This design was run with a modified .lib file in place of the original IHP SG13G2 PDK's. Gate delays, capacitances and power were changed (see the excerpt below), so these are not the results of the original IHP SG13G2. The PDK's .lef, .gds and wire RC files are unchanged.

==> config.mk <==
export PLATFORM = ihp-sg13g2
export DESIGN_NAME = voice_command_scheduler
export DESIGN_NICKNAME = d
export VERILOG_FILES = /design/src/rtl/voice_command_scheduler.sv
export SDC_FILE = /design/constraint.sdc
export NUM_CORES = 1
export LEC_CHECK = 0
export BUFFER_PORTS_ARGS = -buffer_cell sg13g2_buf_2
export CORE_UTILIZATION = 55
export CTS_CLUSTER_DIAMETER = 30
export DETAILED_ROUTE_END_ITERATION = 8
export HOLD_SLACK_MARGIN = 0.05
export LIB_FILES = /design/modified/sg13g2_stdcell_typ_1p20V_25C.lib
export PLACE_DENSITY_LB_ADDON = 0.05
export SYNTH_ARGS = -nofsm -noshare
export SYNTH_HDL_FRONTEND = slang
export SYNTH_SLANG_ARGS = --single-unit
==> constraint.sdc <==
create_clock -name clk -period 3.7 [get_ports clk]
set_input_delay 0 -clock clk [delete_from_list [all_inputs] [get_ports clk]]
set_output_delay 0 -clock clk [all_outputs]
set_load 0.03 [all_outputs]
==> src/rtl/voice_command_scheduler.sv <==
// voice_command_scheduler
//   Filters raw detections from a speech-recognition engine into confirmed
//   commands, suppresses quick repeats of the last queued command, buffers up
//   to four commands and hands them one at a time to a control unit using a
//   req/ack handshake with a timeout.
//
// Ports
//   clk          system clock, rising edge
//   reset        synchronous active-high reset
//   enable       1 = accept detections and start new dispatches
//   cmd_valid    single-cycle detection strobe
//   cmd_code     detected command code, 0x00 = no command
//   ctrl_req     request to the control unit (registered)
//   ctrl_cmd     command presented with ctrl_req (registered)
//   ctrl_ack     control unit accepted ctrl_cmd
//   err_clr      clears the sticky error flags
//   fifo_count   number of queued commands, 0..4 (registered)
//   busy         dispatcher active or queue non-empty (registered)
//   overflow     sticky: confirmed command dropped because the queue was full
//   timeout_err  sticky: command discarded after an ack timeout

module voice_command_scheduler #(
  parameter int unsigned CONFIRM_CNT    = 3,
  parameter int unsigned HOLDOFF_CYCLES = 1000,
  parameter int unsigned ACK_TIMEOUT    = 255
) (
  input  logic       clk,
  input  logic       reset,
  input  logic       enable,
  input  logic       cmd_valid,
  input  logic [7:0] cmd_code,
  output logic       ctrl_req,
  output logic [7:0] ctrl_cmd,
  input  logic       ctrl_ack,
  input  logic       err_clr,
  output logic [2:0] fifo_count,
  output logic       busy,
  output logic       overflow,
  output logic       timeout_err
);

  localparam int unsigned CODE_W = 8;
  localparam int unsigned CNT_W  = 4;
  localparam int unsigned HOLD_W = 16;
  localparam int unsigned TMR_W  = 16;
  localparam int unsigned DEPTH  = 4;
  localparam int unsigned PTR_W  = 2;
  localparam int unsigned FCNT_W = 3;

  localparam logic [CNT_W-1:0]  CONFIRM_V  = CNT_W'(CONFIRM_CNT);
  localparam logic [HOLD_W-1:0] HOLDOFF_V  = HOLD_W'(HOLDOFF_CYCLES);
  localparam logic [TMR_W-1:0]  TMO_LAST   = TMR_W'(ACK_TIMEOUT - 1);
  localparam logic [FCNT_W-1:0] FIFO_FULL  = FCNT_W'(DEPTH);

  typedef enum logic [1:0] {
    IDLE  = 2'd0,
    ISSUE = 2'd1,
    GAP   = 2'd2
  } state_e;

  // Confirmation stage
  logic [CODE_W-1:0] cand_q, cand_d;
  logic [CNT_W-1:0]  mcnt_q, mcnt_d;
  logic [CNT_W-1:0]  match_cnt_c;
  logic              accept_c;

  // Repeat suppression
  logic [HOLD_W-1:0] hold_q, hold_d;
  logic [CODE_W-1:0] last_q, last_d;
  logic              push_req_c;

  // Queue
  logic [CODE_W-1:0] mem_q [DEPTH];
  logic [PTR_W-1:0]  wr_ptr_q, wr_ptr_d;
  logic [PTR_W-1:0]  rd_ptr_q, rd_ptr_d;
  logic [FCNT_W-1:0] fcnt_q, fcnt_d;
  logic              push_c;
  logic              pop_c;
  logic              ovf_evt_c;

  // Dispatcher
  state_e            state_q, state_d;
  logic [TMR_W-1:0]  tmr_q, tmr_d;
  logic              req_q, req_d;
  logic [CODE_W-1:0] cmd_q, cmd_d;
  logic              tmo_evt_c;

  // Flags
  logic              ovf_q, ovf_d;
  logic              tmo_q, tmo_d;
  logic              busy_q, busy_d;

  // Count consecutive identical detections; accept when the run is long enough
  always_comb begin
    cand_d      = cand_q;
    mcnt_d      = mcnt_q;
    accept_c    = 1'b0;
    match_cnt_c = CNT_W'(1);
    if (!enable) begin
      cand_d = '0;
      mcnt_d = '0;
    end else if (cmd_valid && (cmd_code != '0)) begin
      // candidate is only ever nonzero, so 0x00 never matches a real code
      if (cmd_code == cand_q) begin
        match_cnt_c = mcnt_q + CNT_W'(1);
      end
      if (match_cnt_c == CONFIRM_V) begin
        accept_c = 1'b1;
        cand_d   = '0;
        mcnt_d   = '0;
      end else begin
        cand_d = cmd_code;
        mcnt_d = match_cnt_c;
      end
    end
  end

  // Drop a confirmed code that repeats the last queued one inside the holdoff window
  always_comb begin
    push_req_c = accept_c && !((cmd_code == last_q) && (hold_q != '0));
  end

  // Dispatch FSM: present head of queue, wait for ack or timeout, then one gap cycle
  always_comb begin
    state_d   = state_q;
    tmr_d     = tmr_q;
    req_d     = req_q;
    cmd_d     = cmd_q;
    pop_c     = 1'b0;
    tmo_evt_c = 1'b0;
    unique case (state_q)
      IDLE: begin
        req_d = 1'b0;
        if ((fcnt_q != '0) && enable) begin
          state_d = ISSUE;
          req_d   = 1'b1;
          cmd_d   = mem_q[rd_ptr_q];
          tmr_d   = '0;
        end
      end
      ISSUE: begin
        // an ack in the final cycle still wins over the timeout
        if (ctrl_ack) begin
          pop_c   = 1'b1;
          state_d = GAP;
          req_d   = 1'b0;
        end else if (tmr_q == TMO_LAST) begin
          pop_c     = 1'b1;
          tmo_evt_c = 1'b1;
          state_d   = GAP;
          req_d     = 1'b0;
        end else begin
          tmr_d = tmr_q + TMR_W'(1);
        end
      end
      GAP: begin
        req_d   = 1'b0;
        state_d = IDLE;
      end
      default: begin
        req_d   = 1'b0;
        state_d = IDLE;
      end
    endcase
  end

  // Queue bookkeeping; a pop in the same cycle frees the slot for a push when full
  always_comb begin
    push_c    = push_req_c && ((fcnt_q != FIFO_FULL) || pop_c);
    ovf_evt_c = push_req_c && !push_c;
    wr_ptr_d  = push_c ? wr_ptr_q + PTR_W'(1) : wr_ptr_q;
    rd_ptr_d  = pop_c  ? rd_ptr_q + PTR_W'(1) : rd_ptr_q;
    unique case ({push_c, pop_c})
      2'b10:   fcnt_d = fcnt_q + FCNT_W'(1);
      2'b01:   fcnt_d = fcnt_q - FCNT_W'(1);
      default: fcnt_d = fcnt_q;
    endcase
  end

  // Holdoff timer reloads on every push and saturates at zero
  always_comb begin
    last_d = last_q;
    if (push_c) begin
      last_d = cmd_code;
      hold_d = HOLDOFF_V;
    end else if (hold_q != '0) begin
      hold_d = hold_q - HOLD_W'(1);
    end else begin
      hold_d = '0;
    end
  end

  // Sticky flags: a set event in the same cycle beats err_clr
  always_comb begin
    ovf_d  = ovf_evt_c ? 1'b1 : (err_clr ? 1'b0 : ovf_q);
    tmo_d  = tmo_evt_c ? 1'b1 : (err_clr ? 1'b0 : tmo_q);
    busy_d = (state_d != IDLE) || (fcnt_d != '0);
  end

  // Queue storage; contents are don't-care while empty so no reset is needed
  always_ff @(posedge clk) begin
    if (push_c) begin
      mem_q[wr_ptr_q] <= cmd_code;
    end
  end

  // State registers
  always_ff @(posedge clk) begin
    if (reset) begin
      cand_q   <= '0;
      mcnt_q   <= '0;
      hold_q   <= '0;
      last_q   <= '0;
      wr_ptr_q <= '0;
      rd_ptr_q <= '0;
      fcnt_q   <= '0;
      state_q  <= IDLE;
      tmr_q    <= '0;
      req_q    <= 1'b0;
      cmd_q    <= '0;
      ovf_q    <= 1'b0;
      tmo_q    <= 1'b0;
      busy_q   <= 1'b0;
    end else begin
      cand_q   <= cand_d;
      mcnt_q   <= mcnt_d;
      hold_q   <= hold_d;
      last_q   <= last_d;
      wr_ptr_q <= wr_ptr_d;
      rd_ptr_q <= rd_ptr_d;
      fcnt_q   <= fcnt_d;
      state_q  <= state_d;
      tmr_q    <= tmr_d;
      req_q    <= req_d;
      cmd_q    <= cmd_d;
      ovf_q    <= ovf_d;
      tmo_q    <= tmo_d;
      busy_q   <= busy_d;
    end
  end

  assign ctrl_req    = req_q;
  assign ctrl_cmd    = cmd_q;
  assign fifo_count  = fcnt_q;
  assign busy        = busy_q;
  assign overflow    = ovf_q;
  assign timeout_err = tmo_q;

endmodule

==> ihp-sg13g2_excerpts/config.mk <==
# Some lines of ihp-sg13g2/config.mk
# The design's config.mk overrides what is set with ?=.
export DONT_USE_CELLS += \
sg13g2_lgcp_1 \
sg13g2_sighold \
sg13g2_slgcp_1 \
sg13g2_dfrbp_2
export IO_PLACER_V ?= Metal2
export IO_PLACER_H ?= Metal3
export CORE_MARGIN ?= 17.5
export PLACE_DENSITY ?= 0.65
export MIN_ROUTING_LAYER    ?= Metal2
export MAX_ROUTING_LAYER    ?= Metal5
==> ihp-sg13g2_excerpts/tech.lef <==
# Some lines of ihp-sg13g2/lef/sg13g2_tech.lef
LAYER Metal2
  TYPE ROUTING ;
  DIRECTION VERTICAL ;
  PITCH 0.48 ;
  WIDTH 0.20 ;
END Metal2
LAYER Metal3
  TYPE ROUTING ;
  DIRECTION HORIZONTAL ;
  PITCH 0.42 ;
  WIDTH 0.20 ;
END Metal3
LAYER Metal4
  TYPE ROUTING ;
  DIRECTION VERTICAL ;
  PITCH 0.48 ;
  WIDTH 0.20 ;
END Metal4
LAYER Metal5
  TYPE ROUTING ;
  DIRECTION HORIZONTAL ;
  PITCH 0.42 ;
  WIDTH 0.20 ;
END Metal5
# Some lines of ihp-sg13g2/lef/sg13g2_stdcell.lef
SITE CoreSite
  CLASS CORE ;
  SIZE 0.48 BY 3.78 ;
END CoreSite
==> ihp-sg13g2_excerpts/setRC.tcl <==
# Some lines of ihp-sg13g2/setRC.tcl
# kohm/um and pF/um, for estimates until the routed wires are extracted.
set_layer_rc -layer Metal2 -resistance 2.53519E-03 -capacitance 1.69121E-04
set_layer_rc -layer Metal3 -resistance 1.54329E-03 -capacitance 1.82832E-04
set_layer_rc -layer Metal4 -resistance 6.31424E-04 -capacitance 1.66454E-04
set_layer_rc -layer Metal5 -resistance 6.84051E-04 -capacitance 8.57431E-05
set_wire_rc -signal -resistance 2.07259E-03 -capacitance 1.73072E-04
set_wire_rc -clock -resistance 2.48603E-03 -capacitance 1.44812E-04
==> ihp-sg13g2_excerpts/modified/cells.lib <==
/* modified .lib (not the original values) */
/* Excerpt of the modified library that the flow read. Cells: for some kinds of gate, the type with
   the most total area after synthesis of run 1. It also covers part of the worst setup path after
   layout of run 1. Some of that path's arcs have their delay table, with only the index points near
   the path's slews and loads. Of an arc's conditions, only those that set its delay on the path are
   kept. Further tables are examples, with their first few index points only. Everything else is
   left out. */
/* /design/modified/sg13g2_stdcell_typ_1p20V_25C.lib (modified) */
library (sg13g2_stdcell_typ_1p20V_25C) {
  delay_model : table_lookup;
  capacitive_load_unit (1,pf);
  leakage_power_unit : "1pW";
  time_unit : "1ns";
  voltage_unit : "1V";
  input_threshold_pct_fall : 50;
  input_threshold_pct_rise : 50;
  nom_voltage : 1.2;
  output_threshold_pct_fall : 50;
  output_threshold_pct_rise : 50;
  slew_lower_threshold_pct_fall : 20;
  slew_lower_threshold_pct_rise : 20;
  slew_upper_threshold_pct_fall : 80;
  slew_upper_threshold_pct_rise : 80;
  power_lut_template (POWER_7x7ds1) {
    variable_1 : input_transition_time;
    variable_2 : total_output_net_capacitance;
  }
  lu_table_template (TIMING_DELAY_7x7ds1) {
    variable_1 : input_net_transition;
    variable_2 : total_output_net_capacitance;
  }
  power_lut_template (passive_POWER_7x1ds1) {
    variable_1 : input_transition_time;
  }
  cell (sg13g2_a21oi_1) {
    area : 9.072;
    cell_leakage_power : 62.9624;
    pin (Y) {
      direction : "output";
      function : "!((A1*A2)+B1)";
      max_capacitance : 0.3;
    }
    pin (A1) {
      direction : "input";
      capacitance : 0.00367698;
      rise_capacitance : 0.00364282;
      fall_capacitance : 0.00371114;
    }
    pin (A2) {
      direction : "input";
      capacitance : 0.00372038;
      rise_capacitance : 0.0037769;
      fall_capacitance : 0.00366386;
    }
    pin (B1) {
      direction : "input";
      capacitance : 0.00351151;
      rise_capacitance : 0.00359754;
      fall_capacitance : 0.0034255;
    }
  }
  cell (sg13g2_a22oi_1) {
    area : 10.8486;
    pin (Y) {
      direction : "output";
      function : "!((A1*A2)+(B1*B2))";
      max_capacitance : 0.3;
      timing () {
        related_pin : "B1";
        timing_sense : negative_unate;
        timing_type : combinational;
        when : "(A1 * !A2)";
        cell_rise (TIMING_DELAY_7x7ds1) {
          index_1 ("0.0966, 0.174, 0.3294");
          index_2 ("0.001, 0.0234");
          values ( \
            "0.122631, 0.315318", \
            "0.151834, 0.363488", \
            "0.19236, 0.449558" \
          );
        }
      }
    }
    pin (A1) {
      direction : "input";
      capacitance : 0.0037864;
      rise_capacitance : 0.0037583;
      fall_capacitance : 0.00381451;
    }
    pin (A2) {
      direction : "input";
      capacitance : 0.00377674;
      rise_capacitance : 0.00383941;
      fall_capacitance : 0.00371408;
    }
    pin (B1) {
      direction : "input";
      capacitance : 0.0037062;
      rise_capacitance : 0.00387356;
      fall_capacitance : 0.00353885;
    }
    pin (B2) {
      direction : "input";
      capacitance : 0.00367878;
      rise_capacitance : 0.00375612;
      fall_capacitance : 0.00360144;
    }
  }
  cell (sg13g2_and2_1) {
    area : 9.072;
    cell_leakage_power : 121.097;
    pin (X) {
      direction : "output";
      function : "(A*B)";
      max_capacitance : 0.3;
      timing () {
        related_pin : "A";
        timing_sense : positive_unate;
        timing_type : combinational;
        cell_rise (TIMING_DELAY_7x7ds1) {
          index_1 ("0.0186, 0.0966, 0.174");
          index_2 ("0.001, 0.0234, 0.039");
          values ( \
            "0.0835348, 0.170203, 0.225269", \
            "0.124094, 0.211989, 0.266959", \
            "0.15071, 0.239646, 0.2949" \
          );
        }
      }
    }
    pin (A) {
      direction : "input";
      capacitance : 0.00350873;
      rise_capacitance : 0.00351123;
      fall_capacitance : 0.00350622;
    }
    pin (B) {
      direction : "input";
      capacitance : 0.00349985;
      rise_capacitance : 0.00357351;
      fall_capacitance : 0.00342618;
    }
  }
  cell (sg13g2_buf_1) {
    area : 7.2576;
    cell_leakage_power : 63.9839;
    pin (X) {
      direction : "output";
      function : "A";
      max_capacitance : 0.3;
    }
    pin (A) {
      direction : "input";
      capacitance : 0.00248973;
      rise_capacitance : 0.002522;
      fall_capacitance : 0.00245746;
    }
  }
  cell (sg13g2_dfrbpq_1) {
    area : 48.9888;
    cell_leakage_power : 439.044;
    pin (Q) {
      direction : "output";
      function : "IQ";
      max_capacitance : 0.3;
      timing () {
        related_pin : "CLK";
        timing_sense : non_unate;
        timing_type : rising_edge;
        cell_rise (TIMING_DELAY_7x7ds1) {
          index_1 ("0.0186, 0.0966");
          index_2 ("0.001, 0.0234, 0.039");
          values ( \
            "0.165691, 0.234849, 0.280764", \
            "0.205516, 0.275284, 0.321322" \
          );
        }
      }
    }
    pin (CLK) {
      direction : "input";
      capacitance : 0.00321283;
      rise_capacitance : 0.00344445;
      fall_capacitance : 0.00294261;
      internal_power () {
        rise_power (passive_POWER_7x1ds1) {
          index_1 ("0.0186, 0.0966");
          values ( \
            "0.0130352, 0.0125794" \
          );
        }
      }
    }
    pin (D) {
      direction : "input";
      capacitance : 0.00164676;
      rise_capacitance : 0.00163505;
      fall_capacitance : 0.00165848;
    }
    pin (RESET_B) {
      direction : "input";
      capacitance : 0.00590053;
      rise_capacitance : 0.00591204;
      fall_capacitance : 0.00589092;
    }
    ff (IQ,IQN) {
      clear : "RESET_B'";
      clocked_on : "CLK";
      next_state : "D";
    }
  }
  cell (sg13g2_dlygate4sd3_1) {
    area : 16.3296;
    pin (X) {
      direction : "output";
      function : "A";
      max_capacitance : 0.3;
      timing () {
        related_pin : "A";
        timing_sense : positive_unate;
        timing_type : combinational;
        cell_rise (TIMING_DELAY_7x7ds1) {
          index_1 ("0.0966, 0.174");
          index_2 ("0.001, 0.0234");
          values ( \
            "0.728914, 0.876225", \
            "0.785624, 0.932777" \
          );
        }
      }
    }
    pin (A) {
      direction : "input";
      capacitance : 0.00165193;
      rise_capacitance : 0.00163148;
      fall_capacitance : 0.00167239;
    }
  }
  cell (sg13g2_inv_1) {
    area : 5.4432;
    cell_leakage_power : 53.5527;
    pin (Y) {
      direction : "output";
      function : "!(A)";
      max_capacitance : 0.3;
      timing () {
        related_pin : "A";
        timing_sense : negative_unate;
        timing_type : combinational;
        cell_rise (TIMING_DELAY_7x7ds1) {
          index_1 ("0.0186, 0.0966");
          index_2 ("0.001, 0.0234, 0.039");
          values ( \
            "0.0236494, 0.0976314, 0.147358", \
            "0.0458084, 0.146486, 0.198193" \
          );
        }
      }
    }
    pin (A) {
      direction : "input";
      capacitance : 0.00332624;
      rise_capacitance : 0.00338627;
      fall_capacitance : 0.00326622;
    }
  }
  cell (sg13g2_mux2_1) {
    area : 18.144;
    cell_leakage_power : 155.194;
    pin (X) {
      direction : "output";
      function : "(!S*A0)+(S*A1)";
      max_capacitance : 0.3;
      timing () {
        related_pin : "A0";
        timing_sense : positive_unate;
        timing_type : combinational;
        cell_rise (TIMING_DELAY_7x7ds1) {
          index_1 ("0.0186, 0.0966");
          index_2 ("0.001, 0.0234");
          values ( \
            "0.114311, 0.216491", \
            "0.165695, 0.268357" \
          );
        }
      }
      internal_power () {
        related_pin : "S";
        rise_power (POWER_7x7ds1) {
          index_1 ("0.0186, 0.0966, 0.174");
          index_2 ("0.001, 0.0234");
          values ( \
            "0.0084414, 0.00879535", \
            "0.00835645, 0.00869246", \
            "0.00832743, 0.0085976" \
          );
        }
      }
    }
    pin (A0) {
      direction : "input";
      capacitance : 0.00275274;
      rise_capacitance : 0.00279478;
      fall_capacitance : 0.0027107;
    }
    pin (A1) {
      direction : "input";
      capacitance : 0.00285576;
      rise_capacitance : 0.00289763;
      fall_capacitance : 0.0028139;
    }
    pin (S) {
      direction : "input";
      capacitance : 0.00499981;
      rise_capacitance : 0.00504562;
      fall_capacitance : 0.00495399;
    }
  }
  cell (sg13g2_nand2_1) {
    area : 7.2576;
    cell_leakage_power : 64.184;
    pin (Y) {
      direction : "output";
      function : "!(A*B)";
      max_capacitance : 0.3;
      timing () {
        related_pin : "A";
        timing_sense : negative_unate;
        timing_type : combinational;
        cell_fall (TIMING_DELAY_7x7ds1) {
          index_1 ("0.3294, 0.6408, 1.263");
          index_2 ("0.0234, 0.039");
          values ( \
            "0.318872, 0.419234", \
            "0.421259, 0.549314", \
            "0.568358, 0.737055" \
          );
        }
      }
    }
    pin (A) {
      direction : "input";
      capacitance : 0.00352083;
      rise_capacitance : 0.00357172;
      fall_capacitance : 0.00346995;
    }
    pin (B) {
      direction : "input";
      capacitance : 0.00363331;
      rise_capacitance : 0.00377716;
      fall_capacitance : 0.00348944;
    }
  }
  cell (sg13g2_nor2_1) {
    area : 7.2576;
    cell_leakage_power : 58.8757;
    pin (Y) {
      direction : "output";
      function : "!(A+B)";
      max_capacitance : 0.3;
      internal_power () {
        related_pin : "B";
        rise_power (POWER_7x7ds1) {
          index_1 ("0.0186, 0.0966, 0.174");
          index_2 ("0.001, 0.0234");
          values ( \
            "0.00249055, 0.00295639", \
            "0.00239755, 0.00267397", \
            "0.00256935, 0.00264931" \
          );
        }
      }
    }
    pin (A) {
      direction : "input";
      capacitance : 0.00395288;
      rise_capacitance : 0.00391583;
      fall_capacitance : 0.00398993;
    }
    pin (B) {
      direction : "input";
      capacitance : 0.00379478;
      rise_capacitance : 0.0038906;
      fall_capacitance : 0.00369894;
    }
  }
  cell (sg13g2_nor4_2) {
    area : 21.7728;
    pin (Y) {
      direction : "output";
      function : "!(A+B+C+D)";
      max_capacitance : 0.6;
      timing () {
        related_pin : "C";
        timing_sense : negative_unate;
        timing_type : combinational;
        cell_rise (TIMING_DELAY_7x7ds1) {
          index_1 ("0.3294, 0.6408");
          index_2 ("0.001, 0.0468");
          values ( \
            "0.272415, 0.825052", \
            "0.325926, 0.982729" \
          );
        }
      }
    }
    pin (A) {
      direction : "input";
      capacitance : 0.00748654;
      rise_capacitance : 0.00740006;
      fall_capacitance : 0.00757302;
    }
    pin (B) {
      direction : "input";
      capacitance : 0.00743231;
      rise_capacitance : 0.00740975;
      fall_capacitance : 0.00745485;
    }
    pin (C) {
      direction : "input";
      capacitance : 0.00737368;
      rise_capacitance : 0.0074102;
      fall_capacitance : 0.00733716;
    }
    pin (D) {
      direction : "input";
      capacitance : 0.00719416;
      rise_capacitance : 0.00743428;
      fall_capacitance : 0.00695404;
    }
  }
  cell (sg13g2_o21ai_1) {
    area : 9.072;
    cell_leakage_power : 94.98;
    pin (Y) {
      direction : "output";
      function : "!((A1+A2)*B1)";
      max_capacitance : 0.3;
      timing () {
        related_pin : "A1";
        timing_sense : negative_unate;
        timing_type : combinational;
        cell_rise (TIMING_DELAY_7x7ds1) {
          index_1 ("0.0186, 0.0966, 0.174");
          index_2 ("0.001, 0.0234");
          values ( \
            "0.127667, 0.427128", \
            "0.182115, 0.489021", \
            "0.217518, 0.541991" \
          );
        }
      }
    }
    pin (A1) {
      direction : "input";
      capacitance : 0.00367499;
      rise_capacitance : 0.00377596;
      fall_capacitance : 0.00357402;
    }
    pin (A2) {
      direction : "input";
      capacitance : 0.00364125;
      rise_capacitance : 0.00384502;
      fall_capacitance : 0.00343749;
    }
    pin (B1) {
      direction : "input";
      capacitance : 0.0034985;
      rise_capacitance : 0.00359659;
      fall_capacitance : 0.00340041;
    }
  }
  cell (sg13g2_or4_1) {
    area : 14.5152;
    cell_leakage_power : 94.3228;
    pin (X) {
      direction : "output";
      function : "(A+B+C+D)";
      max_capacitance : 0.3;
      timing () {
        related_pin : "A";
        timing_sense : positive_unate;
        timing_type : combinational;
        cell_rise (TIMING_DELAY_7x7ds1) {
          index_1 ("0.0186, 0.0966, 0.174");
          index_2 ("0.001, 0.0234, 0.039");
          values ( \
            "0.116861, 0.23734, 0.31378", \
            "0.19139, 0.311604, 0.38807", \
            "0.24289, 0.365241, 0.441429" \
          );
        }
      }
    }
    pin (A) {
      direction : "input";
      capacitance : 0.00269136;
      rise_capacitance : 0.00270506;
      fall_capacitance : 0.00267767;
    }
    pin (B) {
      direction : "input";
      capacitance : 0.00259704;
      rise_capacitance : 0.00263354;
      fall_capacitance : 0.00256054;
    }
    pin (C) {
      direction : "input";
      capacitance : 0.00256297;
      rise_capacitance : 0.00261598;
      fall_capacitance : 0.00250996;
    }
    pin (D) {
      direction : "input";
      capacitance : 0.00247758;
      rise_capacitance : 0.00258603;
      fall_capacitance : 0.00236913;
    }
  }
  cell (sg13g2_tiehi) {
    area : 7.2576;
    cell_leakage_power : 39.4849;
    pin (L_HI) {
      direction : "output";
      function : "1";
    }
  }
  cell (sg13g2_xnor2_1) {
    area : 14.5152;
    cell_leakage_power : 188.924;
    pin (Y) {
      direction : "output";
      function : "!(A^B)";
      max_capacitance : 0.3;
    }
    pin (A) {
      direction : "input";
      capacitance : 0.00511583;
      rise_capacitance : 0.00514603;
      fall_capacitance : 0.00508563;
    }
    pin (B) {
      direction : "input";
      capacitance : 0.00463036;
      rise_capacitance : 0.00464975;
      fall_capacitance : 0.00461098;
    }
  }
  cell (sg13g2_xor2_1) {
    area : 14.5152;
    pin (X) {
      direction : "output";
      function : "(A^B)";
      max_capacitance : 0.3;
      timing () {
        related_pin : "A";
        timing_sense : positive_unate;
        timing_type : combinational;
        when : "!B";
        cell_fall (TIMING_DELAY_7x7ds1) {
          index_1 ("0.0966, 0.174");
          index_2 ("0.001, 0.0234");
          values ( \
            "0.155054, 0.238242", \
            "0.180911, 0.266403" \
          );
        }
      }
    }
    pin (A) {
      direction : "input";
      capacitance : 0.0052282;
      rise_capacitance : 0.00529042;
      fall_capacitance : 0.00516596;
    }
    pin (B) {
      direction : "input";
      capacitance : 0.00467341;
      rise_capacitance : 0.00474726;
      fall_capacitance : 0.00459955;
    }
  }
}
(results with the modified .lib)
# Use of the excerpt's cells after synthesis of run 1
# synth_cells_by_type
lib_cell	count	area_um2
dfrbpq_1	105	5143.8
mux2_1	43	780.2
nor2_1	59	428.2
nand2_1	48	348.4
xnor2_1	21	304.8
xor2_1	21	304.8
a21oi_1	19	172.4
o21ai_1	15	136.1
and2_1	13	117.9
buf_1	15	108.9
a22oi_1	10	108.5
inv_1	14	76.2
nor4_2	2	43.5
or4_1	2	29.0
tiehi	1	7.3
other types (19)	98	1290.0
total	486	9400.0

# Slew, load and delay along the final worst setup path of run 1
# With extracted wires. A load is pins plus wire; the timer also models wire resistance, so a delay can differ from the table's value at that load.
# layout_path_start
kind	input-to-reg
port_arrival_ns	0.0000
# layout_path_arcs
lib_cell	arc	edge_in_out	wire_delay_in_ns	input_transition_ns	fanout	load_pF	arc_delay_ns
dlygate4sd3_1	A to X	fall to fall	0.0001	0.0002	1	0.0080	0.7056
buf_2	A to X	fall to fall	0.0001	0.0965	4	0.0281	0.2539
xor2_1	A to X	fall to fall	0.0004	0.1061	1	0.0046	0.1718
nor4_1	A to Y	fall to rise	0.0000	0.0774	3	0.0169	0.5748
nand2_1	A to Y	rise to fall	0.0002	0.5846	6	0.0316	0.4676
nor4_2	C to Y	fall to rise	0.0002	0.3625	2	0.0095	0.3833
nor2_1	B to Y	rise to fall	0.0001	0.3163	2	0.0100	0.2145
a22oi_1	B1 to Y	fall to rise	0.0001	0.1577	1	0.0029	0.1631
dlygate4sd3_1	A to X	rise to rise	0.0000	0.1199	1	0.0048	0.7711
nor2_1	B to Y	rise to fall	0.0000	0.0773	1	0.0040	0.0838
# layout_path_end
t_arrival_ns	3.7909
required_ns	4.2908
setup_slack_ns	0.4999

(results with the modified .lib)
==> impl_summary.txt, run 1 <==
----------------------------------------------------
[Global route]
  Metal4 Usage GRT ... 0.00115
  GR peak layer ... Metal2
  Metal3 track utilization from global routing ... 0.104
  Initial antenna violation count ... 0
  Remaining global-route overflow ... 0
  Maximum number of pins on one net before global-route repair ... 17
  GR Util Metal2 ... 0.186
  Tot GR Track Use ... 0.0704
  First-pass GRT wire length ... 22800 µm
  Vias in the first global route ... 3720

[Timing]
  Post-Route Skew ... 0.0138 ns
  Setup repair after global routing missed its margin ... false
  Setup violators final ... 0
  Minimum clock period after layout ... 3.20 ns
  Max-slew violation count ... 0
  Worst-Margin Slew ... 0.698 ns
  F_max ... 312 MHz
  Max-fanout violation count ... 1
  Worst Setup Slack, final ... 0.500 ns
  Hold violation total from the final report ... 0
  Final sum of negative setup slack ... 0 ns
  Headroom to the max-slew limit ... 0.722
  Final period utilization ... 0.865

[Route]
  First-pass DRT Iterations ... 4
  DR vias/cell ... 5.49
  Final ANT Viol Nets ... 0
  Final routed wire length divided by cell count ... 21.1 µm
  DR iter-0 viols ... 144
  Total wirelength of the detailed-routed design ... 13700 µm
  Remaining routing DRC violations ... 0
  Total number of vias ... 3579

[CTS]
  Post-cts repair resize count ... 0
  Clock-pin slew on the worst setup and hold paths ... 0.09 ns
  Master cell of the clock root buffer ... sg13g2_buf_4
  TritonCTS clock tree ... done
  Clock tree sinks ... 105
  Buffer levels on the longest clock path ... 2
  H-Tree Depth ... 4
  Source-to-sink clock delay at the later pin of the worst-skew pair ... 0.74 ns
  TritonCTS Buffers ... 17

[Floorplanning]
  Number of ports placed on the die boundary ... 29
  Die boundary width ... 166 µm
  Die Span Y ... 166 µm
  Inserted tap cell count ... 0
  Core outline area ... 0.0167 mm²
  Initial Utilization ... 0.562
  Number of placement rows ... 34
  Area enclosed by the die boundary ... 0.0275 mm²

[Power]
  Leakage ... 293 nW
  Worst IR drop on VDD ... 2.23 mV
  Total power after layout ... 2.57 mW
  Power Dens Cells ... 234 mW/mm²

[Critical path]
  Worst path required time ... 4.29 ns
  Library cell contributing the largest single delay on the critical path ... sg13g2_dlygate4sd3_1
  Crit path arrival time ... 3.79 ns
  Cell chain of the critical path ... dlygate4sd3_1, buf_2, xor2_1, nor4_1, nand2_1, nor4_2, nor2_1, a22oi_1, dlygate4sd3_1, nor2_1
  Kind of end point of the critical path ... flip-flop
  Critical Path Source Type ... input port
  Start-to-end type of the worst setup path ... in2reg
  Worst Path Max Fanout ... 6
  Stage delay of the slowest cell on the critical path ... 0.77 ns

[Synth]
  List of most frequent post-synthesis cells ... 105 x sg13g2_dfrbpq_1, 59 x sg13g2_nor2_1, 48 x sg13g2_nand2_1, 43 x sg13g2_mux2_1
  Area contributors post-synth ... sg13g2_dfrbpq_1 55%, sg13g2_mux2_1 8.3%, sg13g2_nor2_1 4.6%
  Share of synthesized area occupied by flip-flops and latches ... 0.547
  Mapped cell area ... 0.00940 mm²
  Number of storage elements in the synthesis netlist ... 105
  Count of cell types in the netlist ... 34
  Number of warning messages in the yosys log ... 1
  Cells after synthesis ... 486
  Area fraction of the dominant cell type after synthesis ... 0.547
  Cell with the most instances after synthesis ... sg13g2_dfrbpq_1
  Dominant cell type by area after synthesis ... sg13g2_dfrbpq_1
  Mean post-synth cell area ... 19.3 µm²
  Synth Flop Type ... sg13g2_dfrbpq_1

[Placed design]
  DP HPWL ... 10100 µm
  Placed inst area ... 0.0103 mm²
  GPL Wtd Cong ... 0.453
  Placed cell count ... 612
  Pre-CTS WS ... 0.626 ns
  Count of port buffers added during placement ... 28

[Cells and area]
  Post-synthesis to final-layout area growth ... 16.8%
  Diodes inserted ... 0
  Non-filler cells in the finished layout ... 652
  Area occupied by registers ... 0.00514 mm²
  Finished layout cell area ... 0.0110 mm²
  Net total in the final layout ... 661
  Proportion of layout cells with a drive suffix above 1 ... 0.0813
  Final-layout fill cell count ... 781
  Combined area of the multi-input logic cells ... 0.00388 mm²

[Job]
  Maximum capacitance violations ... 0

[Status]
  Violations in the final reports ... fanout limit
  Result of the run ... complete, but fails checks

[Min path]
  Min-Delay Path Class ... in2reg

----------------------------------------------------
==> what timing repair did <==
action	4_1_cts	5_1_grt
setup buffers	0	0
hold endpoints to repair	70	0
hold buffers	16	0
==> worst max-delay path, delay by kind of cell <==
kind | cells | cell delay (ns)
XOR/XNOR | 1 | 0.17
AO/OA/AOI/OAI | 1 | 0.16
AND/OR/NAND/NOR | 5 | 1.71
buffers and inverters | 3 | 1.73
==> flip-flops by register name (all words and copies together), names as in the netlist <==
register	cells
timeout_err	1
ctrl_req	1
ctrl_cmd	8
busy	1
mem_q	32
last_q	8
fifo_count	3
overflow	1
tmr_q	16
rd_ptr_q	2
state_q	2
hold_q	16
wr_ptr_q	2
cand_q	8
mcnt_q	4
==> logic make-up after synthesis <==
| logic type | share of synthesized area |
|---|---|
| AND/OR/NAND/NOR | 0.181 |
| buffers and inverters | 0.0392 |
| multiplexers | 0.115 |
| XOR/XNOR | 0.0649 |
| flip-flops | 0.547 |
| other | 0.000772 |
| AO/OA/AOI/OAI | 0.0515 |
==> layout by cell type (no fill, tap or decap), types with 3 or more instances in the layout <==
| cell type | count |
|---|---|
| sg13g2_nor2_1 | 59 |
| sg13g2_nor3_1 | 9 |
| sg13g2_nand4_1 | 11 |
| sg13g2_tiehi | 105 |
| sg13g2_mux2_1 | 43 |
| sg13g2_dfrbpq_1 | 105 |
| sg13g2_inv_1 | 21 |
| sg13g2_nand3_1 | 9 |
| sg13g2_mux4_1 | 8 |
| sg13g2_nand3b_1 | 3 |
| sg13g2_xor2_1 | 21 |
| sg13g2_nand2b_1 | 7 |
| sg13g2_o21ai_1 | 15 |
| sg13g2_nor2b_1 | 8 |
| sg13g2_a21oi_1 | 19 |
| sg13g2_buf_1 | 24 |
| sg13g2_nor4_1 | 13 |
| sg13g2_dlygate4sd3_1 | 16 |
| sg13g2_and2_1 | 13 |
| sg13g2_a22oi_1 | 10 |
| sg13g2_nand2_1 | 48 |
| sg13g2_a21o_1 | 3 |
| sg13g2_xnor2_1 | 21 |
| sg13g2_buf_8 | 16 |
| sg13g2_and3_1 | 3 |
| sg13g2_buf_2 | 28 |
==> layer usage <==
layer / vias up / wire (µm)
Metal1: 1977 / -
Metal2: 1536 / 7790
Metal3: 64 / 5580
Metal4: 2 / 352
Metal5: - / 5
==> through the flow <==
| stage | hold WS (ns) | util |
|---|---|---|
| after detailed placement | 0.350 | 0.616 |
| after CTS | 0.216 | 0.657 |
| final | 0.219 | 0.657 |
| after global placement | 0.330 | 0.616 |
| after floorplan | 0.173 | - |
| after global routing | 0.301 | 0.657 |
==> path summary, 6_finish.rpt <==
path / from / endpoint / slack, ns / cells past startpoint
worst max-delay path: cmd_code[4] / cand_q[0]$_SDFFE_PP0P_ / 0.50 / 10
worst min-delay path: ctrl_ack / rd_ptr_q[0]$_SDFFE_PP0P_ / 0.22 / 7
worst max register to register: cand_q[4]$_SDFFE_PP0P_ / cand_q[0]$_SDFFE_PP0P_ / 0.54 / 8
worst min register to register: ctrl_cmd[4]$_SDFFE_PP0P_ / ctrl_cmd[4]$_SDFFE_PP0P_ / 0.37 / 2
==> final cells by class <==
| cell class | count | share of cell area |
|---|---|---|
| timing repair buffer | 68 | 0.0628 |
| clock inverter | 7 | 0.00347 |
| multi-input combinational | 336 | 0.353 |
| inverter | 14 | 0.00694 |
| sequential | 105 | 0.468 |
| clock buffer | 17 | 0.0357 |
| tie | 105 | 0.0694 |
==> power breakdown <==
group / switching (mW) / internal [mW]
Sequential: 0.00155 / 1.78
Clock: 0.298 / 0.423
Combinational: 0.0413 / 0.0236
Total: 0.341 / 2.23
Power figures use the tool's default switching activity.
==> run 2, diff against run 1 <==
- ABC_AREA: unset -> 1
(results with the modified .lib)
==> impl_summary.txt, run 2 <==
----------------------------------------------------
[Floorplanning]
  Die Span Y ... 168 µm (+1.2%)
  Inserted tap cell count ... 0 (unchanged)
  Number of placement rows ... 34 (unchanged)
  Area enclosed by the die boundary ... 0.0281 mm² (+2.5%)
  Initial Utilization ... 0.569 (+0.00708)
  Number of ports placed on the die boundary ... 29 (unchanged)
  Core outline area ... 0.0170 mm² (+1.8%)
  Die boundary width ... 168 µm (+1.2%)

[Global route]
  Tot GR Track Use ... 0.0772 (+0.00674)
  Maximum number of pins on one net before global-route repair ... 17 (unchanged)
  Vias in the first global route ... 4440 (+19%)
  Remaining global-route overflow ... 0 (unchanged)
  First-pass GRT wire length ... 25800 µm (+13%)
  Initial antenna violation count ... 0 (unchanged)

[Synth]
  List of most frequent post-synthesis cells ... 154 x sg13g2_inv_1, 122 x sg13g2_nand2_1, 112 x sg13g2_o21ai_1, 105 x sg13g2_dfrbpq_1, 52 x sg13g2_nand3_1
  Share of synthesized area occupied by flip-flops and latches ... 0.531 (-0.0166)
  Number of warning messages in the yosys log ... 1 (unchanged)
  Area fraction of the dominant cell type after synthesis ... 0.531 (-0.0166)
  Area contributors post-synth ... sg13g2_dfrbpq_1 53%, sg13g2_o21ai_1 10%, sg13g2_nand2_1 9.1%
  Number of storage elements in the synthesis netlist ... 105 (unchanged)
  Synth Flop Type ... sg13g2_dfrbpq_1
  Dominant cell type by area after synthesis ... sg13g2_dfrbpq_1
  Cell with the most instances after synthesis ... sg13g2_inv_1
  Mapped cell area ... 0.00969 mm² (+3.1%)
  Mean post-synth cell area ... 14.7 µm² (-24%)
  Cells after synthesis ... 661 (+36%)
  Count of cell types in the netlist ... 24 (-29%)

[Critical path]
  Buffers and inverters on the worst path ... 6 (+3)
  Worst path required time ... 4.31 ns (+0.02 ns)
  Cell chain of the critical path ... nor2_2, nand4_1, inv_2, nand4_1, inv_1, nand4_1, inv_2, nand4_1, inv_1, nand3_1, nand2_2, nand2_1, o21ai_1, dlygate4sd3_1, nand2_1, inv_1
  Worst Path Max Fanout ... 4 (-2)
  Library cell contributing the largest single delay on the critical path ... sg13g2_dlygate4sd3_1
  Crit path arrival time ... 3.97 ns (+0.18 ns)
  Critical Path Source Type ... flip-flop
  Stage delay of the slowest cell on the critical path ... 0.82 ns (+0.05 ns)
  Start-to-end type of the worst setup path ... reg2reg
  Family of cells with the greatest summed delay on the critical path ... simple AND/OR/NAND/NOR gates
  Most used cell, CP ... sg13g2_nand4_1
  Kind of end point of the critical path ... flip-flop

[Placed design]
  Count of port buffers added during placement ... 28 (unchanged)
  GPL Wtd Cong ... 0.486 (+7.1%)
  DP HPWL ... 12000 µm (+18%)

[Status]
  Violations in the final reports ... fanout limit
  Result of the run ... complete, but fails checks

[Timing]
  Max-slew violation count ... 0 (unchanged)
  Final period utilization ... 0.907 (+0.0425)
  Max-fanout violation count ... 1 (unchanged)
  Hold violation total from the final report ... 0 (unchanged)
  Final sum of negative setup slack ... 0 ns (unchanged)
  Setup repair after global routing missed its margin ... false
  Minimum clock period after layout ... 3.36 ns (+0.157 ns)
  Post-Route Skew ... 0.00991 ns (-0.00390 ns)
  Setup violators final ... 0 (unchanged)
  Headroom to the max-slew limit ... 0.813 (+0.0914)
  F_max ... 298 MHz (-4.7%)
  Worst-Margin Slew ... 0.468 ns (-0.229 ns)

[Cells and area]
  Net total in the final layout ... 857 (+30%)
  Largest register by flop count ... mem_q
  Biggest regs ... mem_q (32), hold_q (16), tmr_q (16)
  Commonest cells after routing, fill and taps aside ... 161 x sg13g2_inv_1, 122 x sg13g2_nand2_1, 112 x sg13g2_o21ai_1
  Area occupied by registers ... 0.00514 mm² (unchanged)
  Post-synthesis to final-layout area growth ... 17.8%
  Proportion of layout cells with a drive suffix above 1 ... 0.0672 (-0.0141)
  Final-layout fill cell count ... 881 (+13%)
  Final Util ... 0.671 (+0.0139)
  Most common cell after layout, fill and taps aside ... sg13g2_inv_1
  Flip-flop count of the largest register, all copies and words added ... 32 (unchanged)
  Diodes inserted ... 0 (unchanged)
  Combined area of the multi-input logic cells ... 0.00343 mm² (-12%)

[CTS]
  Master cell of the clock root buffer ... sg13g2_buf_4
  Clock-pin slew on the worst setup and hold paths ... 0.09 ns (about the same)
  H-Tree Depth ... 4 (unchanged)
  Buffer levels on the longest clock path ... 2 (unchanged)
  Source-to-sink clock delay at the later pin of the worst-skew pair ... 0.73 ns (about the same)
  Clock tree sinks ... 105 (unchanged)
  TritonCTS clock tree ... done
  TritonCTS Buffers ... 17 (unchanged)

[Route]
  Total wirelength of the detailed-routed design ... 15300 µm (+12%)
  DR vias/cell ... 5.09 (-7.2%)
  Remaining routing DRC violations ... 0 (unchanged)
  First-pass DRT Iterations ... 4 (unchanged)
  Final routed wire length divided by cell count ... 18.1 µm (-14%)
  DR iter-0 viols ... 179 (+24%)
  Final ANT Viol Nets ... 0 (unchanged)
  Total number of vias ... 4319 (+21%)

[Job]
  Maximum capacitance violations ... 0 (unchanged)

[Min path]
  Min-Delay Path Class ... reg2reg

[Power]
  Comb pwr share ... 0.094 (+0.069)
  Internal portion of total power ... 2.43 mW (+8.8%)
  Leakage ... 282 nW (-3.5%)
  Worst IR drop on VDD ... 4.89 mV (+120%)
  Relative contribution of the clock network to total power ... 0.246 (-0.034)
  Switching Fraction ... 0.168 (+0.0353)
  Power Dens Cells ... 255 mW/mm² (+9.0%)
  Sequential power share ... 0.660 (-0.034)
  Total power after layout ... 2.92 mW (+13%)
  Net switching component of the power ... 0.489 mW (+44%)

----------------------------------------------------
-- run 2: cell types whose count changed after synthesis, sizes merged, moves of 11 or more --
cell,previous run,this run
nand2,49,124
and2,13,2
a21oi,21,0
nand3,9,52
a21o,3,20
xor2,21,7
buf,30,19
mux2,43,0
o21ai,15,112
inv,14,158
nor2,59,12
-- run 2: what timing repair did --
item                                   4_1_cts  5_1_grt
setup buffers                                0        3
endpoints found under the hold margin       69        0
gates resized for setup                      0        8
setup endpoints to repair                    0       20
hold buffers                                16        0
-- run 2: layout make-up --
cell class	instances	share of cell area
Sequential cell	105	0.450
Multi-Input combinational cell	378	0.300
Inverter	158	0.0759
Timing Repair Buffer	78	0.0693
Tie cell	105	0.0667
Clock buffer	17	0.0343
Clock inverter	7	0.00334
-- run 2: path summary, 6_finish.rpt --
path | startpoint | endpoint | slack [ns] | cells past startpoint
max | hold_q[0]$_SDFF_PP0_ | overflow$_SDFFE_PP0P_ | 0.34 | 16
min | hold_q[15]$_SDFF_PP0_ | hold_q[15]$_SDFF_PP0_ | 0.33 | 2
min reg2reg | hold_q[15]$_SDFF_PP0_ | hold_q[15]$_SDFF_PP0_ | 0.33 | 2
max reg2reg | hold_q[0]$_SDFF_PP0_ | overflow$_SDFFE_PP0P_ | 0.34 | 16
-- run 2: kinds of logic (layout without fill, tap and decap cells) --
| group | after synthesis | count (layout) | share of synthesized area |
|---|---|---|---|
| DFF | 105 | 105 | 0.531 |
| and+or+nand+nor | 223 | 223 | 0.188 |
| AOI/OAI and AO/OA | 133 | 133 | 0.133 |
| buffers and inverters | 177 | 260 | 0.115 |
| xor gates and xnor gates | 22 | 22 | 0.0329 |
| other | 1 | 105 | 0.000749 |
-- run 2: tightest hold or removal path, stage by stage, from the launching register on --
cell	delay, ns
sg13g2_dfrbpq_1	0.22
sg13g2_nand3_1	0.06
sg13g2_inv_1	0.03
-- run 2: per-layer routing --
layer,up-vias,track usage,routed length (µm)
Metal5,-,0,0
Metal4,0,0.00162,359
Metal3,64,0.114,6200
Metal2,1832,0.203,8760
Metal1,2423,-,-
-- run 2: per-stage QoR --
stage                     hold slack (ns)  worst slack (ns)  cell area, µm²  instances
after floorplan                     0.228             0.797           10400        765
after global placement              0.306             0.372           10700        805
after detailed placement            0.316             0.223           10700        805
after CTS                           0.343             0.171           11400        845
after global routing                0.360            0.0155           11400        848
final                               0.332             0.343           11400        848
-- run 2: power by group through the flow --
stage	registers, mW	clock network [mW]	logic (mW)
6_report	1.93	0.717	0.274
5_1_grt	1.93	0.782	0.312
4_1_cts	1.92	0.737	0.269
3_5_place_dp	1.98	0	0.255
3_3_place_gp	1.97	0	0.253
2_1_floorplan	1.97	0	0.205
==> run 3, diff against run 2 <==
- CELL_PAD_IN_SITES_DETAIL_PLACEMENT: unset -> 0
- CELL_PAD_IN_SITES_GLOBAL_PLACEMENT: unset -> 1
- CORE_UTILIZATION: 55 -> 48
- CTS_CLUSTER_DIAMETER: 30 -> unset
(results with the modified .lib)
==> impl_summary.txt, run 3 (synthesis gave the netlist of run 2 again) <==
----------------------------------------------------
[Placed design]
  Count of port buffers added during placement ... 28 (unchanged)
  GPL Wtd Cong ... 0.492 (+1.4%)
  DP HPWL ... 12300 µm (+2.3%)

[Cells and area]
  Largest register by flop count ... mem_q
  Proportion of layout cells with a drive suffix above 1 ... 0.0678 (+0.000540)
  Most common cell after layout, fill and taps aside ... sg13g2_inv_1
  Commonest cells after routing, fill and taps aside ... 161 x sg13g2_inv_1, 122 x sg13g2_nand2_1, 112 x sg13g2_o21ai_1
  Post-synthesis to final-layout area growth ... 22.3%
  Biggest regs ... mem_q (32), hold_q (16), tmr_q (16)
  Flip-flop count of the largest register, all copies and words added ... 32 (unchanged)
  Net total in the final layout ... 865 (+0.93%)
  Diodes inserted ... 0 (unchanged)
  Final Util ... 0.599 (-0.0720)
  Final-layout fill cell count ... 1105 (+25%)

[Floorplanning]
  Area enclosed by the die boundary ... 0.0314 mm² (+11%)
  Die boundary width ... 177 µm (+5.6%)
  Number of placement rows ... 37 (+8.8%)
  Initial Utilization ... 0.490 (-0.0799)
  Die Span Y ... 177 µm (+5.6%)
  Number of ports placed on the die boundary ... 29 (unchanged)
  Core outline area ... 0.0198 mm² (+16%)
  Inserted tap cell count ... 0 (unchanged)

[Global route]
  Maximum number of pins on one net before global-route repair ... 17 (unchanged)
  Initial antenna violation count ... 0 (unchanged)
  Vias in the first global route ... 4478 (+0.86%)
  Tot GR Track Use ... 0.0720 (-0.00517)
  First-pass GRT wire length ... 26100 µm (+1.1%)
  Remaining global-route overflow ... 0 (unchanged)

[Power]
  Internal portion of total power ... 2.84 mW (+17%)
  Worst IR drop on VDD ... 7.31 mV (+49%)
  Comb pwr share ... 0.082 (-0.012)
  Sequential power share ... 0.569 (-0.091)
  Relative contribution of the clock network to total power ... 0.350 (+0.104)
  Power Dens Cells ... 287 mW/mm² (+12%)
  Leakage ... 384 nW (+36%)
  Switching Fraction ... 0.164 (-0.00407)
  Net switching component of the power ... 0.557 mW (+14%)

[Critical path]
  Reg2reg end ... mem_q[0][5]$_DFFE_PP_
  Cell count of the worst reg-to-reg path ... 17 (+1)
  Worst path required time ... 4.19 ns (-0.12 ns)
  Reg-to-reg setup timing slack ... 0.43 ns (+0.09 ns)
  Stage delay of the slowest cell on the critical path ... 0.30 ns (-0.52 ns)
  Buffers and inverters on the worst path ... 7 (+1)
  Critical Path Source Type ... flip-flop
  Family of cells with the greatest summed delay on the critical path ... simple AND/OR/NAND/NOR gates
  Worst Path Max Fanout ... 6 (+2)
  Crit path arrival time ... 3.76 ns (-0.21 ns)
  Library cell contributing the largest single delay on the critical path ... sg13g2_nand3_1
  Kind of end point of the critical path ... flip-flop
  Start-to-end type of the worst setup path ... reg2reg
  Startpoint of the lowest-slack register-to-register path ... hold_q[0]$_SDFF_PP0_
  Cell chain of the critical path ... nor2_2, nand4_1, inv_2, nand4_1, inv_1, nand4_1, inv_2, nand4_1, inv_1, nand3_1, nand2_2, nand3_1, inv_2, nand3_1, buf_1, buf_1, o21ai_1
  Most used cell, CP ... sg13g2_nand4_1

[Timing]
  Setup violators final ... 0 (unchanged)
  Minimum clock period after layout ... 3.27 ns (-0.0877 ns)
  Max-fanout violation count ... 1 (unchanged)
  Setup repair after global routing missed its margin ... false
  Final sum of negative setup slack ... 0 ns (unchanged)
  Final period utilization ... 0.884 (-0.0237)
  Worst-Margin Slew ... 0.501 ns (+0.0327 ns)
  Post-Route Skew ... 0.00670 ns (-0.00321 ns)
  Max-slew violation count ... 0 (unchanged)
  Headroom to the max-slew limit ... 0.800 (-0.0130)
  F_max ... 306 MHz (+2.7%)
  Hold violation total from the final report ... 0 (unchanged)

[CTS]
  Buffer levels on the longest clock path ... 2 (unchanged)
  TritonCTS clock tree ... done
  Clock tree sinks ... 105 (unchanged)
  H-Tree Depth ... 4 (unchanged)
  TritonCTS Buffers ... 17 (unchanged)
  Master cell of the clock root buffer ... sg13g2_buf_8
  Clock-pin slew on the worst setup and hold paths ... 0.07 ns (-0.02 ns)
  Source-to-sink clock delay at the later pin of the worst-skew pair ... 0.65 ns (-0.08 ns)

[Min path]
  Min-Delay Endpoint ... hold_q[15]$_SDFF_PP0_
  WHS Path Cells ... 2 (unchanged)
  Startpoint of the most critical hold path ... hold_q[15]$_SDFF_PP0_
  Min-Delay Path Class ... reg2reg

[Route]
  Remaining routing DRC violations ... 0 (unchanged)
  Final ANT Viol Nets ... 0 (unchanged)
  DR iter-0 viols ... 164 (-8.4%)
  DR vias/cell ... 5.11 (+0.24%)
  First-pass DRT Iterations ... 4 (unchanged)
  Total wirelength of the detailed-routed design ... 15800 µm (+3.2%)
  Final routed wire length divided by cell count ... 18.5 µm (+2.2%)
  Total number of vias ... 4370 (+1.2%)

[Status]
  Result of the run ... complete, but fails checks
  Violations in the final reports ... fanout limit

[Job]
  Maximum capacitance violations ... 0 (unchanged)

----------------------------------------------------
==> run 3: cell types whose count changed in the layout (fill, tap and decap cells not counted) <==
cell / previous run / this run
sg13g2_buf_1: 29 / 34
sg13g2_buf_16: 0 / 16
sg13g2_buf_2: 31 / 30
sg13g2_buf_4: 2 / 4
sg13g2_buf_8: 17 / 1
sg13g2_dlygate4sd3_1: 16 / 18
==> run 3: per-layer routing <==
layer	track usage	wire length (µm)
Metal3	0.114	6710
Metal2	0.182	8810
Metal4	0	278
Metal5	0	4
==> run 3: worst max-delay path by stage <==
| stage | slack (ns) | start | cells past startpoint | end |
|---|---|---|---|---|
| after global routing | 0.05 | hold_q[0]$_SDFF_PP0_ | 16 | mem_q[0][3]$_DFFE_PP_ |
| after CTS | 0.17 | hold_q[0]$_SDFF_PP0_ | 16 | mem_q[0][3]$_DFFE_PP_ |
| after floorplan | 0.80 | hold_q[0]$_SDFF_PP0_ | 17 | mem_q[0][0]$_DFFE_PP_ |
| final | 0.43 | hold_q[0]$_SDFF_PP0_ | 17 | mem_q[0][5]$_DFFE_PP_ |
| after global placement | 0.33 | hold_q[0]$_SDFF_PP0_ | 16 | mem_q[3][4]$_DFFE_PP_ |
| after detailed placement | 0.22 | hold_q[0]$_SDFF_PP0_ | 16 | mem_q[0][3]$_DFFE_PP_ |
==> run 3: timing repair <==
| action | CTS | global route |
|---|---|---|
| endpoints found under the setup margin | 0 | 24 |
| hold buffers | 18 | 0 |
| gates resized for setup | 0 | 9 |
| setup buffers | 0 | 9 |
| endpoints found under the hold margin | 51 | 0 |
==> run 3: per-stage QoR <==
stage                     setup WS, ns  total power, mW  area [µm²]  std cells  hold WS (ns)
after floorplan                  0.797             2.18       10400        765         0.228
after global placement           0.328             2.23       10700        805         0.310
after detailed placement         0.222             2.23       10700        805         0.312
after CTS                        0.168             3.42       11800        847         0.333
after global routing            0.0481             3.51       11900        856         0.346
final                            0.430             3.40       11900        856         0.330
==> run 3: area by class of cell <==
| class | count | area [µm²] | area share |
|---|---|---|---|
| sequential | 105 | 5140 | 0.434 |
| clock buffer | 17 | 749 | 0.0632 |
| clock inverter | 7 | 38.1 | 0.00321 |
| tie | 105 | 762 | 0.0643 |
| inverter | 158 | 867 | 0.0731 |
| timing repair buffer | 86 | 871 | 0.0734 |
| multi-input combinational | 378 | 3430 | 0.289 |
==> run 3: tightest hold or removal path, delay by kind of cell, from the launching register on <==
family | cells | cell delay, ns
buf+inv | 1 | 0.04
flops | 1 | 0.21
simple gates | 1 | 0.05
==> run 3: power groups by stage <==
stage / Sequential (mW) / Clock [mW] / Combinational (mW)
2_1_floorplan: 1.97 / 0 / 0.205
3_3_place_gp: 1.97 / 0 / 0.255
3_5_place_dp: 1.98 / 0 / 0.258
4_1_cts: 1.93 / 1.21 / 0.273
5_1_grt: 1.94 / 1.26 / 0.315
6_report: 1.93 / 1.19 / 0.277
